### src/rtl/mem_arb_pkg.sv
// Shared types and constants for the IF/DM memory arbiter.
package mem_arb_pkg;

    // Requester that owns the read currently returning from the memory unit.
    typedef enum logic [1:0] {
        OWN_NONE = 2'd0,
        OWN_IF   = 2'd1,
        OWN_DM   = 2'd2
    } owner_t;

    // Memory-mapped I/O locations decoded inside the memory unit.
    localparam logic [9:0] IO_PORT0 = 10'h3F4;
    localparam logic [9:0] IO_PORT1 = 10'h3F8;
    localparam logic [9:0] IO_OUT   = 10'h3FC;

endpackage

### src/rtl/mem_arbiter_if.sv
// Bus bundle between the IF/DM requesters, the arbiter and the memory unit.
// slave  : arbiter side (consumes requests and mem_rdata)
// master : environment side (requesters plus memory unit)
interface mem_arbiter_if #(
    parameter int ADDR_W = 10,
    parameter int DATA_W = 32
);
    logic              if_req;
    logic [ADDR_W-1:0] if_addr;
    logic              if_ready;
    logic              if_valid;
    logic [DATA_W-1:0] if_rdata;

    logic              dm_req;
    logic              dm_we;
    logic [ADDR_W-1:0] dm_addr;
    logic [DATA_W-1:0] dm_wdata;
    logic              dm_ready;
    logic              dm_valid;
    logic [DATA_W-1:0] dm_rdata;

    logic [ADDR_W-1:0] mem_addr;
    logic [DATA_W-1:0] mem_wdata;
    logic              mem_we;
    logic              mem_rd;
    logic [DATA_W-1:0] mem_rdata;

    modport slave (
        input  if_req, if_addr,
        input  dm_req, dm_we, dm_addr, dm_wdata,
        input  mem_rdata,
        output if_ready, if_valid, if_rdata,
        output dm_ready, dm_valid, dm_rdata,
        output mem_addr, mem_wdata, mem_we, mem_rd
    );

    modport master (
        output if_req, if_addr,
        output dm_req, dm_we, dm_addr, dm_wdata,
        output mem_rdata,
        input  if_ready, if_valid, if_rdata,
        input  dm_ready, dm_valid, dm_rdata,
        input  mem_addr, mem_wdata, mem_we, mem_rd
    );

endinterface

### src/rtl/mem_arbiter.sv
// Single-port arbiter sharing the memory unit between instruction fetch and
// data memory. DM normally wins; IF is forced through after STARVE_MAX
// consecutive denied cycles. Reads return one cycle later to their issuer.
//
// owner (read-return tracker)
//   state    | meaning
//   OWN_NONE | no read data returning this cycle
//   OWN_IF   | mem_rdata this cycle belongs to IF
//   OWN_DM   | mem_rdata this cycle belongs to DM
module mem_arbiter
    import mem_arb_pkg::*;
#(
    parameter int ADDR_W     = 10,
    parameter int DATA_W     = 32,
    parameter int STARVE_MAX = 3
) (
    input  logic          clk,
    input  logic          rst,
    mem_arbiter_if.slave  bus
);

    localparam logic [3:0] C_STARVE_MAX = 4'(STARVE_MAX);

    owner_t            r_owner;
    owner_t            w_owner_nxt;
    logic [3:0]        r_starve_cnt;
    logic [3:0]        w_starve_nxt;
    logic [ADDR_W-1:0] r_addr_hold;
    logic [DATA_W-1:0] r_wdata_hold;
    logic [DATA_W-1:0] r_if_rdata;
    logic [DATA_W-1:0] r_dm_rdata;

    logic              w_starved;
    logic              w_if_win;
    logic              w_dm_win;
    logic              w_if_valid;
    logic              w_dm_valid;

    // Grant decision; nothing is granted while reset is asserted so the
    // memory unit sees a quiet bus during reset.
    always_comb begin
        w_starved = (r_starve_cnt == C_STARVE_MAX);
        w_if_win  = rst & bus.if_req & (~bus.dm_req | w_starved);
        w_dm_win  = rst & bus.dm_req & ~w_if_win;
    end

    // State register: read owner and IF starvation counter.
    always_ff @(posedge clk or negedge rst) begin
        if (!rst) begin
            r_owner      <= OWN_NONE;
            r_starve_cnt <= 4'd0;
        end else begin
            r_owner      <= w_owner_nxt;
            r_starve_cnt <= w_starve_nxt;
        end
    end

    // Next-state: a read grant claims the next cycle's return data; the
    // counter tracks consecutive denied IF cycles and saturates.
    always_comb begin
        w_owner_nxt = OWN_NONE;
        if (w_if_win) begin
            w_owner_nxt = OWN_IF;
        end else if (w_dm_win && !bus.dm_we) begin
            w_owner_nxt = OWN_DM;
        end

        w_starve_nxt = r_starve_cnt;
        if (!bus.if_req || w_if_win) begin
            w_starve_nxt = 4'd0;
        end else if (r_starve_cnt < C_STARVE_MAX) begin
            w_starve_nxt = r_starve_cnt + 4'd1;
        end
    end

    // Holding registers: last driven address/data, last returned data per port.
    always_ff @(posedge clk or negedge rst) begin
        if (!rst) begin
            r_addr_hold  <= '0;
            r_wdata_hold <= '0;
            r_if_rdata   <= '0;
            r_dm_rdata   <= '0;
        end else begin
            if (w_if_win) begin
                r_addr_hold  <= bus.if_addr;
                r_wdata_hold <= '0;
            end else if (w_dm_win) begin
                r_addr_hold  <= bus.dm_addr;
                r_wdata_hold <= bus.dm_wdata;
            end
            if (r_owner == OWN_IF) begin
                r_if_rdata <= bus.mem_rdata;
            end
            if (r_owner == OWN_DM) begin
                r_dm_rdata <= bus.mem_rdata;
            end
        end
    end

    // Outputs: memory-unit drive from the winner, return-data steering.
    always_comb begin
        w_if_valid    = (r_owner == OWN_IF);
        w_dm_valid    = (r_owner == OWN_DM);

        bus.if_ready  = w_if_win;
        bus.dm_ready  = w_dm_win;
        bus.mem_addr  = r_addr_hold;
        bus.mem_wdata = r_wdata_hold;
        bus.mem_we    = 1'b0;
        bus.mem_rd    = 1'b0;
        if (w_if_win) begin
            bus.mem_addr  = bus.if_addr;
            bus.mem_wdata = '0;
            bus.mem_rd    = 1'b1;
        end else if (w_dm_win) begin
            bus.mem_addr  = bus.dm_addr;
            bus.mem_wdata = bus.dm_wdata;
            bus.mem_we    = bus.dm_we;
            bus.mem_rd    = ~bus.dm_we;
        end

        bus.if_valid  = w_if_valid;
        bus.dm_valid  = w_dm_valid;
        bus.if_rdata  = w_if_valid ? bus.mem_rdata : r_if_rdata;
        bus.dm_rdata  = w_dm_valid ? bus.mem_rdata : r_dm_rdata;
    end

endmodule

### src/flat_wrapper.sv
// flat-port wrapper written by rule: the top's interface ports become plain ports
module mem_arbiter_flat import mem_arb_pkg::*;
#(
    parameter int ADDR_W     = 10,
    parameter int DATA_W     = 32,
    parameter int STARVE_MAX = 3
)
  (clk, rst, bus_if_req, bus_if_addr, bus_dm_req, bus_dm_we, bus_dm_addr, bus_dm_wdata, bus_mem_rdata, bus_if_ready, bus_if_valid, bus_if_rdata, bus_dm_ready, bus_dm_valid, bus_dm_rdata, bus_mem_addr, bus_mem_wdata, bus_mem_we, bus_mem_rd);
  mem_arbiter_if #(.ADDR_W(ADDR_W), .DATA_W(DATA_W)) bus_i ();
  input  logic clk;
  input  logic rst;
  input wire logic [$bits(bus_i.if_req)-1:0] bus_if_req;
  input wire logic [$bits(bus_i.if_addr)-1:0] bus_if_addr;
  input wire logic [$bits(bus_i.dm_req)-1:0] bus_dm_req;
  input wire logic [$bits(bus_i.dm_we)-1:0] bus_dm_we;
  input wire logic [$bits(bus_i.dm_addr)-1:0] bus_dm_addr;
  input wire logic [$bits(bus_i.dm_wdata)-1:0] bus_dm_wdata;
  input wire logic [$bits(bus_i.mem_rdata)-1:0] bus_mem_rdata;
  output wire logic [$bits(bus_i.if_ready)-1:0] bus_if_ready;
  output wire logic [$bits(bus_i.if_valid)-1:0] bus_if_valid;
  output wire logic [$bits(bus_i.if_rdata)-1:0] bus_if_rdata;
  output wire logic [$bits(bus_i.dm_ready)-1:0] bus_dm_ready;
  output wire logic [$bits(bus_i.dm_valid)-1:0] bus_dm_valid;
  output wire logic [$bits(bus_i.dm_rdata)-1:0] bus_dm_rdata;
  output wire logic [$bits(bus_i.mem_addr)-1:0] bus_mem_addr;
  output wire logic [$bits(bus_i.mem_wdata)-1:0] bus_mem_wdata;
  output wire logic [$bits(bus_i.mem_we)-1:0] bus_mem_we;
  output wire logic [$bits(bus_i.mem_rd)-1:0] bus_mem_rd;
  assign bus_i.if_req = bus_if_req;
  assign bus_i.if_addr = bus_if_addr;
  assign bus_i.dm_req = bus_dm_req;
  assign bus_i.dm_we = bus_dm_we;
  assign bus_i.dm_addr = bus_dm_addr;
  assign bus_i.dm_wdata = bus_dm_wdata;
  assign bus_i.mem_rdata = bus_mem_rdata;
  assign bus_if_ready = bus_i.if_ready;
  assign bus_if_valid = bus_i.if_valid;
  assign bus_if_rdata = bus_i.if_rdata;
  assign bus_dm_ready = bus_i.dm_ready;
  assign bus_dm_valid = bus_i.dm_valid;
  assign bus_dm_rdata = bus_i.dm_rdata;
  assign bus_mem_addr = bus_i.mem_addr;
  assign bus_mem_wdata = bus_i.mem_wdata;
  assign bus_mem_we = bus_i.mem_we;
  assign bus_mem_rd = bus_i.mem_rd;
  mem_arbiter #(.ADDR_W(ADDR_W), .DATA_W(DATA_W), .STARVE_MAX(STARVE_MAX)) u_core (.clk(clk), .rst(rst), .bus(bus_i));
endmodule
### config.mk
export PLATFORM = asap7
export DESIGN_NAME = mem_arbiter_flat
export DESIGN_NICKNAME = d
export VERILOG_FILES = /design/src/rtl/mem_arb_pkg.sv /design/src/rtl/mem_arbiter_if.sv /design/src/rtl/mem_arbiter.sv /design/src/flat_wrapper.sv
export SDC_FILE = /design/constraint.sdc
export NUM_CORES = 1
export LEC_CHECK = 0
export BUFFER_PORTS_ARGS = -buffer_cell BUFx3_ASAP7_75t_R
export CAP_MARGIN = 10
export CORE_MARGIN = 2
export CORE_UTILIZATION = 45
export CORNER = TC
export DETAILED_ROUTE_END_ITERATION = 8
export PLACE_DENSITY = 0.74
export SLEW_MARGIN = 10
export SYNTH_ARGS = -nofsm -noshare
export SYNTH_HDL_FRONTEND = slang
export SYNTH_SLANG_ARGS = --single-unit
### constraint.sdc
# times in ps, capacitances in fF
create_clock -name clk -period 300 [get_ports clk]
set_input_delay 15 -clock clk [delete_from_list [all_inputs] [get_ports clk]]
set_output_delay 15 -clock clk [all_outputs]
set_load 0.5 [all_outputs]
==> results of run 1 <==
## area by class of cell
type	count	share of cell area, %
Sequential cell	112	37.5
Timing Repair Buffer	432	31.6
Multi-Input combinational cell	253	22.1
Tie cell	112	4.33
Tap cell	90	2.32
Clock buffer	14	1.66
Inverter	7	0.373
Clock inverter	2	0.167
## synthesized netlist by cell type (all sizes together)
library cell / instances / area (sq um)
TIEHI: 1 / 0.0437
NOR2: 4 / 0.350
OA21: 86 / 8.78
OAI21: 2 / 0.233
DFFASRHQN: 112 / 42.5
INV: 7 / 0.321
AOI211: 1 / 0.175
BUF: 29 / 2.46
NAND2: 110 / 9.62
OR2: 3 / 0.350
AND4: 3 / 0.306
OA211: 32 / 3.73
OR3: 10 / 0.875
## cells by family after synthesis
family | Yosys count | share of synthesized area (%)
AOI/OAI and AO/OA | 121 | 18.5
buffers and inverters | 36 | 3.99
DFF | 112 | 60.9
other | 1 | 0.0627
and+or+nand+nor | 130 | 16.5
## power by group
| part | internal [mW] | switching, mW |
|---|---|---|
| Combinational | 0.276 | 0.168 |
| Sequential | 0.483 | 0.0354 |
| Clock | 0.122 | 0.144 |
## cell usage in the layout, fill, tap and decap left out, drive strengths merged
cell / synthesis / final
AND4: 3 / 3
AOI211: 1 / 1
BUF: 29 / 446
DFFASRHQN: 112 / 112
INV: 7 / 9
NAND2: 110 / 110
NOR2: 4 / 4
OA21: 86 / 86
OA211: 32 / 32
OAI21: 2 / 2
OR2: 3 / 5
OR3: 10 / 10
TIEHI: 1 / 112
## metrics by stage
| stage | std cells | setup WS, ps |
|---|---|---|
| 2_1_floorplan | 511 | 72.5 |
| 3_3_place_gp | 780 | 37.1 |
| 3_5_place_dp | 780 | 33.8 |
| 4_1_cts | 964 | -8.66 |
| 5_1_grt | 1022 | -18.7 |
| 6_report | 1022 | -8.87 |
## worst paths after layout
path / cells past startpoint / end / slack [ps] / from
min reg2reg: 2 / u_core.r_dm_rdata[24] / 66 / u_core.r_dm_rdata[24]
min: 4 / u_core.r_dm_rdata[19] / 3 / bus_mem_rdata[19]
max reg2reg: 6 / u_core.r_owner[1] / 56 / u_core.r_starve_cnt[3]
max: 6 / bus_mem_addr[5] / -9 / u_core.r_starve_cnt[1]
max in group asynchronous: 5 / u_core.r_dm_rdata[26] / 192 / rst
min in group asynchronous: 5 / u_core.r_starve_cnt[0] / 4 / rst
## worst max-delay path: stages (launching register included)
cell and delay, ps:
DFFASRHQNx1 65, OR2x2 27, OA21x2 31, BUFx4f 28, OR3x1 33, OA21x2 21, BUFx3 19
## state kept, by name, indices dropped and copies added (netlist names)
register / cells
u_core.r_addr_hold: 10
u_core.r_if_rdata: 32
u_core.r_wdata_hold: 32
u_core.r_dm_rdata: 32
u_core.r_owner: 2
u_core.r_starve_cnt: 4
## timing repair
action	4_1_cts	5_1_grt
hold buffers	161	48
pin swaps	7	0
resized for setup	13	22
setup buffers	6	6
cloned	1	4
setup endpoints to repair	106	106
hold endpoints to repair	184	42
## layer usage
| layer | wire, um | vias up | share of wire (%) |
|---|---|---|---|
| M5 | 144 | 0 | 6.7 |
| M1 | - | 2280 | - |
| M3 | 1050 | 492 | 49 |
| M7 | 0 | - | 0 |
| M2 | 673 | 3385 | 31 |
| M4 | 272 | 126 | 13 |
| M6 | 0 | 0 | 0 |
==> qor.csv, run 1 <==
stage,metric,value,unit
timing,Tcrit/Tclk final,103,%
logic_synthesis,synth unique cells,17,
finish,share of layout cells above drive strength 1,61.7,%
critical_path,WP data required,285,ps
drt,Residual DRC,0,
floorplan,Chip Width,16.4,um
global_route,M2 Usage GRT,17.4,%
floorplan,Initial Util,46.4,%
power_and_ir_drop,worst vdd ir,3.61,mV
timing,setup violators final,37,
timing,RSZ-0062 raised after global routing,yes,
power_and_ir_drop,Leakage Power,85.9,nW
global_route,Most Crowded Layer GR,M3,
drt,Vias,6283,
outcome,failing checks,negative setup slack,
global_route,GR Util M4,3.86,%
timing,Highest Clock Rate,3.24,GHz
timing,Hold Fails Final Rpt,0,
clock_network,clock sinks,112,
timing,setup TNS,-232,ps
drt,Routed WL,2140,um
timing,max-slew violations,0,
critical_path,Critical Path Start Type,flop,
logic_synthesis,Post-Syn Area,69.7,sq um
drt,DR iter-0 viols,164,
critical_path,crit path DAT,294,ps
hold_path,worst min path class,primary input to flop,
global_route,largest net degree at the start of global routing,114,
placed_design,post-DP HPWL,1400,um
floorplan,core area,150,sq um
finish,design area,113,sq um
finish,n_diodes,0,
clock_network,number of buffers created by CTS,9,
global_route,first-pass GRT wire length,3010,um
finish,nets@finish,1016,
placed_design,cell area after placement,93.1,sq um
clock_network,H-Tree Depth,3,
placed_design,IO buf count,200,
timing,worst slew pin tran,222,ps
clock_network,worst skew pair latency,67,ps
finish,FILL cells,688,
floorplan,Die Ht,16.4,um
logic_synthesis,yosys warns,1,
global_route,M3 Usage GRT,17.9,%
global_route,number of global-route vias before repair,5719,
clock_network,CTS tree,built,
outcome,outcome,finished with violations,
critical_path,WS Path Type,flop to primary output,
finish,fin util,75.4,%
logic_synthesis,Post-Syn Instances,400,
clock_network,clk root buf,BUFx4,
timing,Slew headroom,30.5,%
timing,WHS,2.88,ps
floorplan,num ports,201,
drt,length of the first detailed-routing pass in iterations,4,
placed_design,Placer Congestion,0.595,
floorplan,die area,270,sq um
power_and_ir_drop,pwr/cell area,10900,nW/um^2
drt,number of nets with antenna violations after routing,0,
run,Max-Cap Viols,0,
global_route,total grt overflow,0,
clock_network,deepest clock path buffer count,2,
timing,Final WS setup,-8.87,ps
finish,register area,42.5,sq um
drt,vias per inst,6.15,
timing,Worst Skew,5.27,ps
power_and_ir_drop,Design Power,1.23,mW
finish,Area growth syn-to-layout,62.4,%
finish,Multi-input gate area,25.0,sq um
floorplan,Site Rows,45,
global_route,total track usage,8.74,%
logic_synthesis,"Seq/Total Area, Yosys",60.9,%
logic_synthesis,synthesized area per cell,0.174,sq um
timing,fin crit period,309,ps
logic_synthesis,#FFs+latches synth,112,
critical_path,CP Capture Type,primary output,
clock_network,clock-pin slew on the worst setup and hold paths,32,ps
critical_path,critical path peak fanout,11,
drt,routed length per instance,2.09,um
(Power assumes the default switching activity.)
==> run 2, diff against run 1 <==
--- a/config.mk
+++ b/config.mk
@@ -5,13 +5,12 @@
 export SDC_FILE = /design/constraint.sdc
 export NUM_CORES = 1
 export LEC_CHECK = 0
-export BUFFER_PORTS_ARGS = -buffer_cell BUFx3_ASAP7_75t_R
 export CAP_MARGIN = 10
 export CORE_MARGIN = 2
 export CORE_UTILIZATION = 45
 export CORNER = TC
 export DETAILED_ROUTE_END_ITERATION = 8
-export PLACE_DENSITY = 0.74
+export DONT_BUFFER_PORTS = 1
 export SLEW_MARGIN = 10
 export SYNTH_ARGS = -nofsm -noshare
 export SYNTH_HDL_FRONTEND = slang
==> qor.csv, run 2 (synthesized netlist as in run 1, its figures left out) <==
stage,metric,value,unit,change
timing,Tcrit/Tclk final,111,%,+8.2 points
critical_path,CP Capture Type,primary output,,
placed_design,dpl ws,42.2,ps,+8.41 ps
floorplan,Initial Util,46.4,%,unchanged
floorplan,core area,150,sq um,unchanged
drt,DR iter-0 viols,148,,-9.8%
finish,"commonest non-fill, non-tap cell in the layout",BUFx2,,
power_and_ir_drop,pwr/cell area,11000,nW/um^2,+1.8%
timing,max-slew violations,0,,unchanged
power_and_ir_drop,worst vdd ir,3.35,mV,-7.2%
power_and_ir_drop,Net Sw Frac,29.3,%,+0.99 points
placed_design,Placer Congestion,0.578,,-2.8%
finish,n_diodes,0,,unchanged
critical_path,R2R depth,6,,unchanged
floorplan,Chip Width,16.4,um,unchanged
run,Max-Cap Viols,0,,unchanged
finish,share of layout cells above drive strength 1,54.5,%,-7.2 points
hold_path,worst min path class,primary input to flop,,
drt,vias per inst,6.36,,+3.5%
timing,WHS,-2.75,ps,-5.63 ps
timing,Slew headroom,32.3,%,+1.9 points
finish,FILL cells,699,,+1.6%
power_and_ir_drop,Sw Pwr,0.317,mW,-8.8%
drt,routed length per instance,2.24,um,+7.0%
power_and_ir_drop,Seq pwr share,48.0,%,+5.8 points
critical_path,CP Depth,5,,-1
placed_design,IO buf count,0,,-100%
finish,Area growth syn-to-layout,40.5,%,
outcome,failing checks,"negative hold slack, negative setup slack",,
floorplan,Die Ht,16.4,um,unchanged
finish,most frequent cells in the layout,"BUFx2, DFFASRHQNx1, TIEHIx1",,
critical_path,Top Family by Delay on Critical Path,flip-flops,,
floorplan,die area,270,sq um,unchanged
finish,register area,42.5,sq um,unchanged
clock_network,worst skew pair latency,66,ps,about the same
outcome,outcome,finished with violations,,
power_and_ir_drop,Leakage Power,64.2,nW,-25%
finish,nets@finish,862,,-15%
timing,Worst Skew,4.47,ps,-0.795 ps
clock_network,number of buffers created by CTS,9,,unchanged
hold_path,worst hold start,bus_dm_wdata[25],,
power_and_ir_drop,Combinational Power Share,30.9,%,-5.2 points
critical_path,Critical Path Start Type,flop,,
clock_network,clk root buf,BUFx4,,
finish,fin util,65.2,%,-10 points
power_and_ir_drop,Clk pwr share,21.1,%,-0.6 points
global_route,first-pass GRT wire length,2570,um,-15%
drt,Vias,5524,,-12%
timing,Highest Clock Rate,3.00,GHz,-7.4%
timing,setup violators final,24,,-35%
timing,Hold Fails Final Rpt,8,,+8
drt,number of nets with antenna violations after routing,0,,unchanged
critical_path,CP startpoint,u_core.r_owner[0],,
critical_path,slowest cell delay on critical path,60,ps,-6 ps
clock_network,deepest clock path buffer count,2,,unchanged
critical_path,CP cell instances,INVx1 > NAND2x1 > BUFx8 > NAND2x1 > OA21x2,,
drt,Routed WL,1940,um,-9.1%
placed_design,dpl cells,578,,-26%
critical_path,Crit-path slowest cell,DFFASRHQNx1,,
critical_path,most frequent cell on the critical path,NAND2x1,,
critical_path,WS Path Type,flop to primary output,,
finish,Multi-input gate area,25.1,sq um,+0.58%
critical_path,FF-to-FF End,u_core.r_if_rdata[8],,
global_route,number of global-route vias before repair,4438,,-22%
floorplan,Site Rows,45,,unchanged
critical_path,crit path DAT,319,ps,+25 ps
finish,Largest regs,"u_core.r_dm_rdata x32, u_core.r_if_rdata x32, u_core.r_wdata_hold x32",,
drt,length of the first detailed-routing pass in iterations,4,,unchanged
timing,worst slew pin tran,217,ps,-5.93 ps
placed_design,post-DP HPWL,1180,um,-16%
critical_path,Buf/Inv on CP,2,,unchanged
finish,Finished Layout Cells,868,,-15%
global_route,largest net degree at the start of global routing,83,,-27%
clock_network,H-Tree Depth,3,,unchanged
floorplan,num ports,201,,unchanged
power_and_ir_drop,Design Power,1.08,mW,-12%
hold_path,hold path cells,3,,-1
timing,fin crit period,334,ps,+24.7 ps
drt,Residual DRC,0,,unchanged
critical_path,Worst R2R Start,u_core.r_owner[0],,
timing,RSZ-0062 raised after global routing,yes,,
global_route,total grt overflow,0,,unchanged
critical_path,CP endpoint,bus_if_rdata[4],,
clock_network,clock sinks,112,,unchanged
clock_network,CTS tree,built,,
critical_path,WP data required,285,ps,about the same
timing,Final WS setup,-33.6,ps,-24.7 ps
clock_network,clock-pin slew on the worst setup and hold paths,30,ps,about the same
power_and_ir_drop,Power Internal,0.765,mW,-13%
global_route,total track usage,7.70,%,-1.0 points
critical_path,critical path peak fanout,65,,+54
critical_path,r2r setup slk,15,ps,-41 ps
[run 2: cell count changes in the layout (fill, tap and decap cells not counted), moves of 2 or more]
cell	previous run	this run
BUFx3	212	10
BUFx10	6	2
NAND2x2	2	6
BUFx2	209	267
NAND2x1	108	104
INVx3	0	2
BUFx12f	3	0
BUFx4f	3	0
[run 2: worst reg2reg max path, stage delays in order, from the launching register on]
cell	delay, ps
DFFASRHQNx1	60
INVx1	16
NAND2x1	11
BUFx8	33
NAND2x2	98
OA21x2	30
BUFx2	21
[run 2: how the worst min path moves through the flow]
stage / end / slack [ps]
after floorplan: u_core.r_addr_hold[0] / -6
after global placement: u_core.r_dm_rdata[14] / -3
after detailed placement: u_core.r_if_rdata[14] / -4
after CTS: u_core.r_if_rdata[11] / -47
after global routing: u_core.r_wdata_hold[29] / -6
final: u_core.r_wdata_hold[25] / -3
[run 2: repair_timing]
action,in CTS,in global routing
cloned,0,2
pin swaps,0,23
hold buffers,120,145
setup buffers,4,3
endpoints found under the setup margin,43,75
endpoints found under the hold margin,224,64
[run 2: cell type report]
cell class              instances  share of cell area (%)
inverters                       7                   0.387
well taps                      90                    2.68
clock inverters                 2                   0.149
flip-flops and latches        112                    43.3
repair buffers                278                    21.3
clock buffers                  14                    1.55
tie cells                     112                    5.00
multi-input cells             253                    25.6
[run 2: routing by layer]
metal  vias to the layer above  GRT usage [%]  routed length (um)
M1                        1972              -                   -
M2                        2970           14.5                 564
M3                         443           14.0                 934
M4                         139           4.81                 279
M5                           0           5.17                 164
M6                           0              0                   0
M7                           -              0                   0
[run 2: power by group through the flow]
stage	sequential (mW)	combinational (mW)	clock [mW]
global route	0.523	0.353	0.244
floorplan	0.527	0.193	0
finish	0.519	0.334	0.229
CTS	0.517	0.278	0.233
global placement	0.529	0.219	0
detailed placement	0.530	0.221	0
[run 2: through the flow]
| step | cell area, sq um | setup TNS (ps) |
|---|---|---|
| 5_1_grt | 98.0 | -516 |
| 4_1_cts | 86.4 | 0 |
| 6_report | 98.0 | -492 |
| 3_3_place_gp | 75.5 | 0 |
| 3_5_place_dp | 75.5 | 0 |
| 2_1_floorplan | 74.6 | 0 |
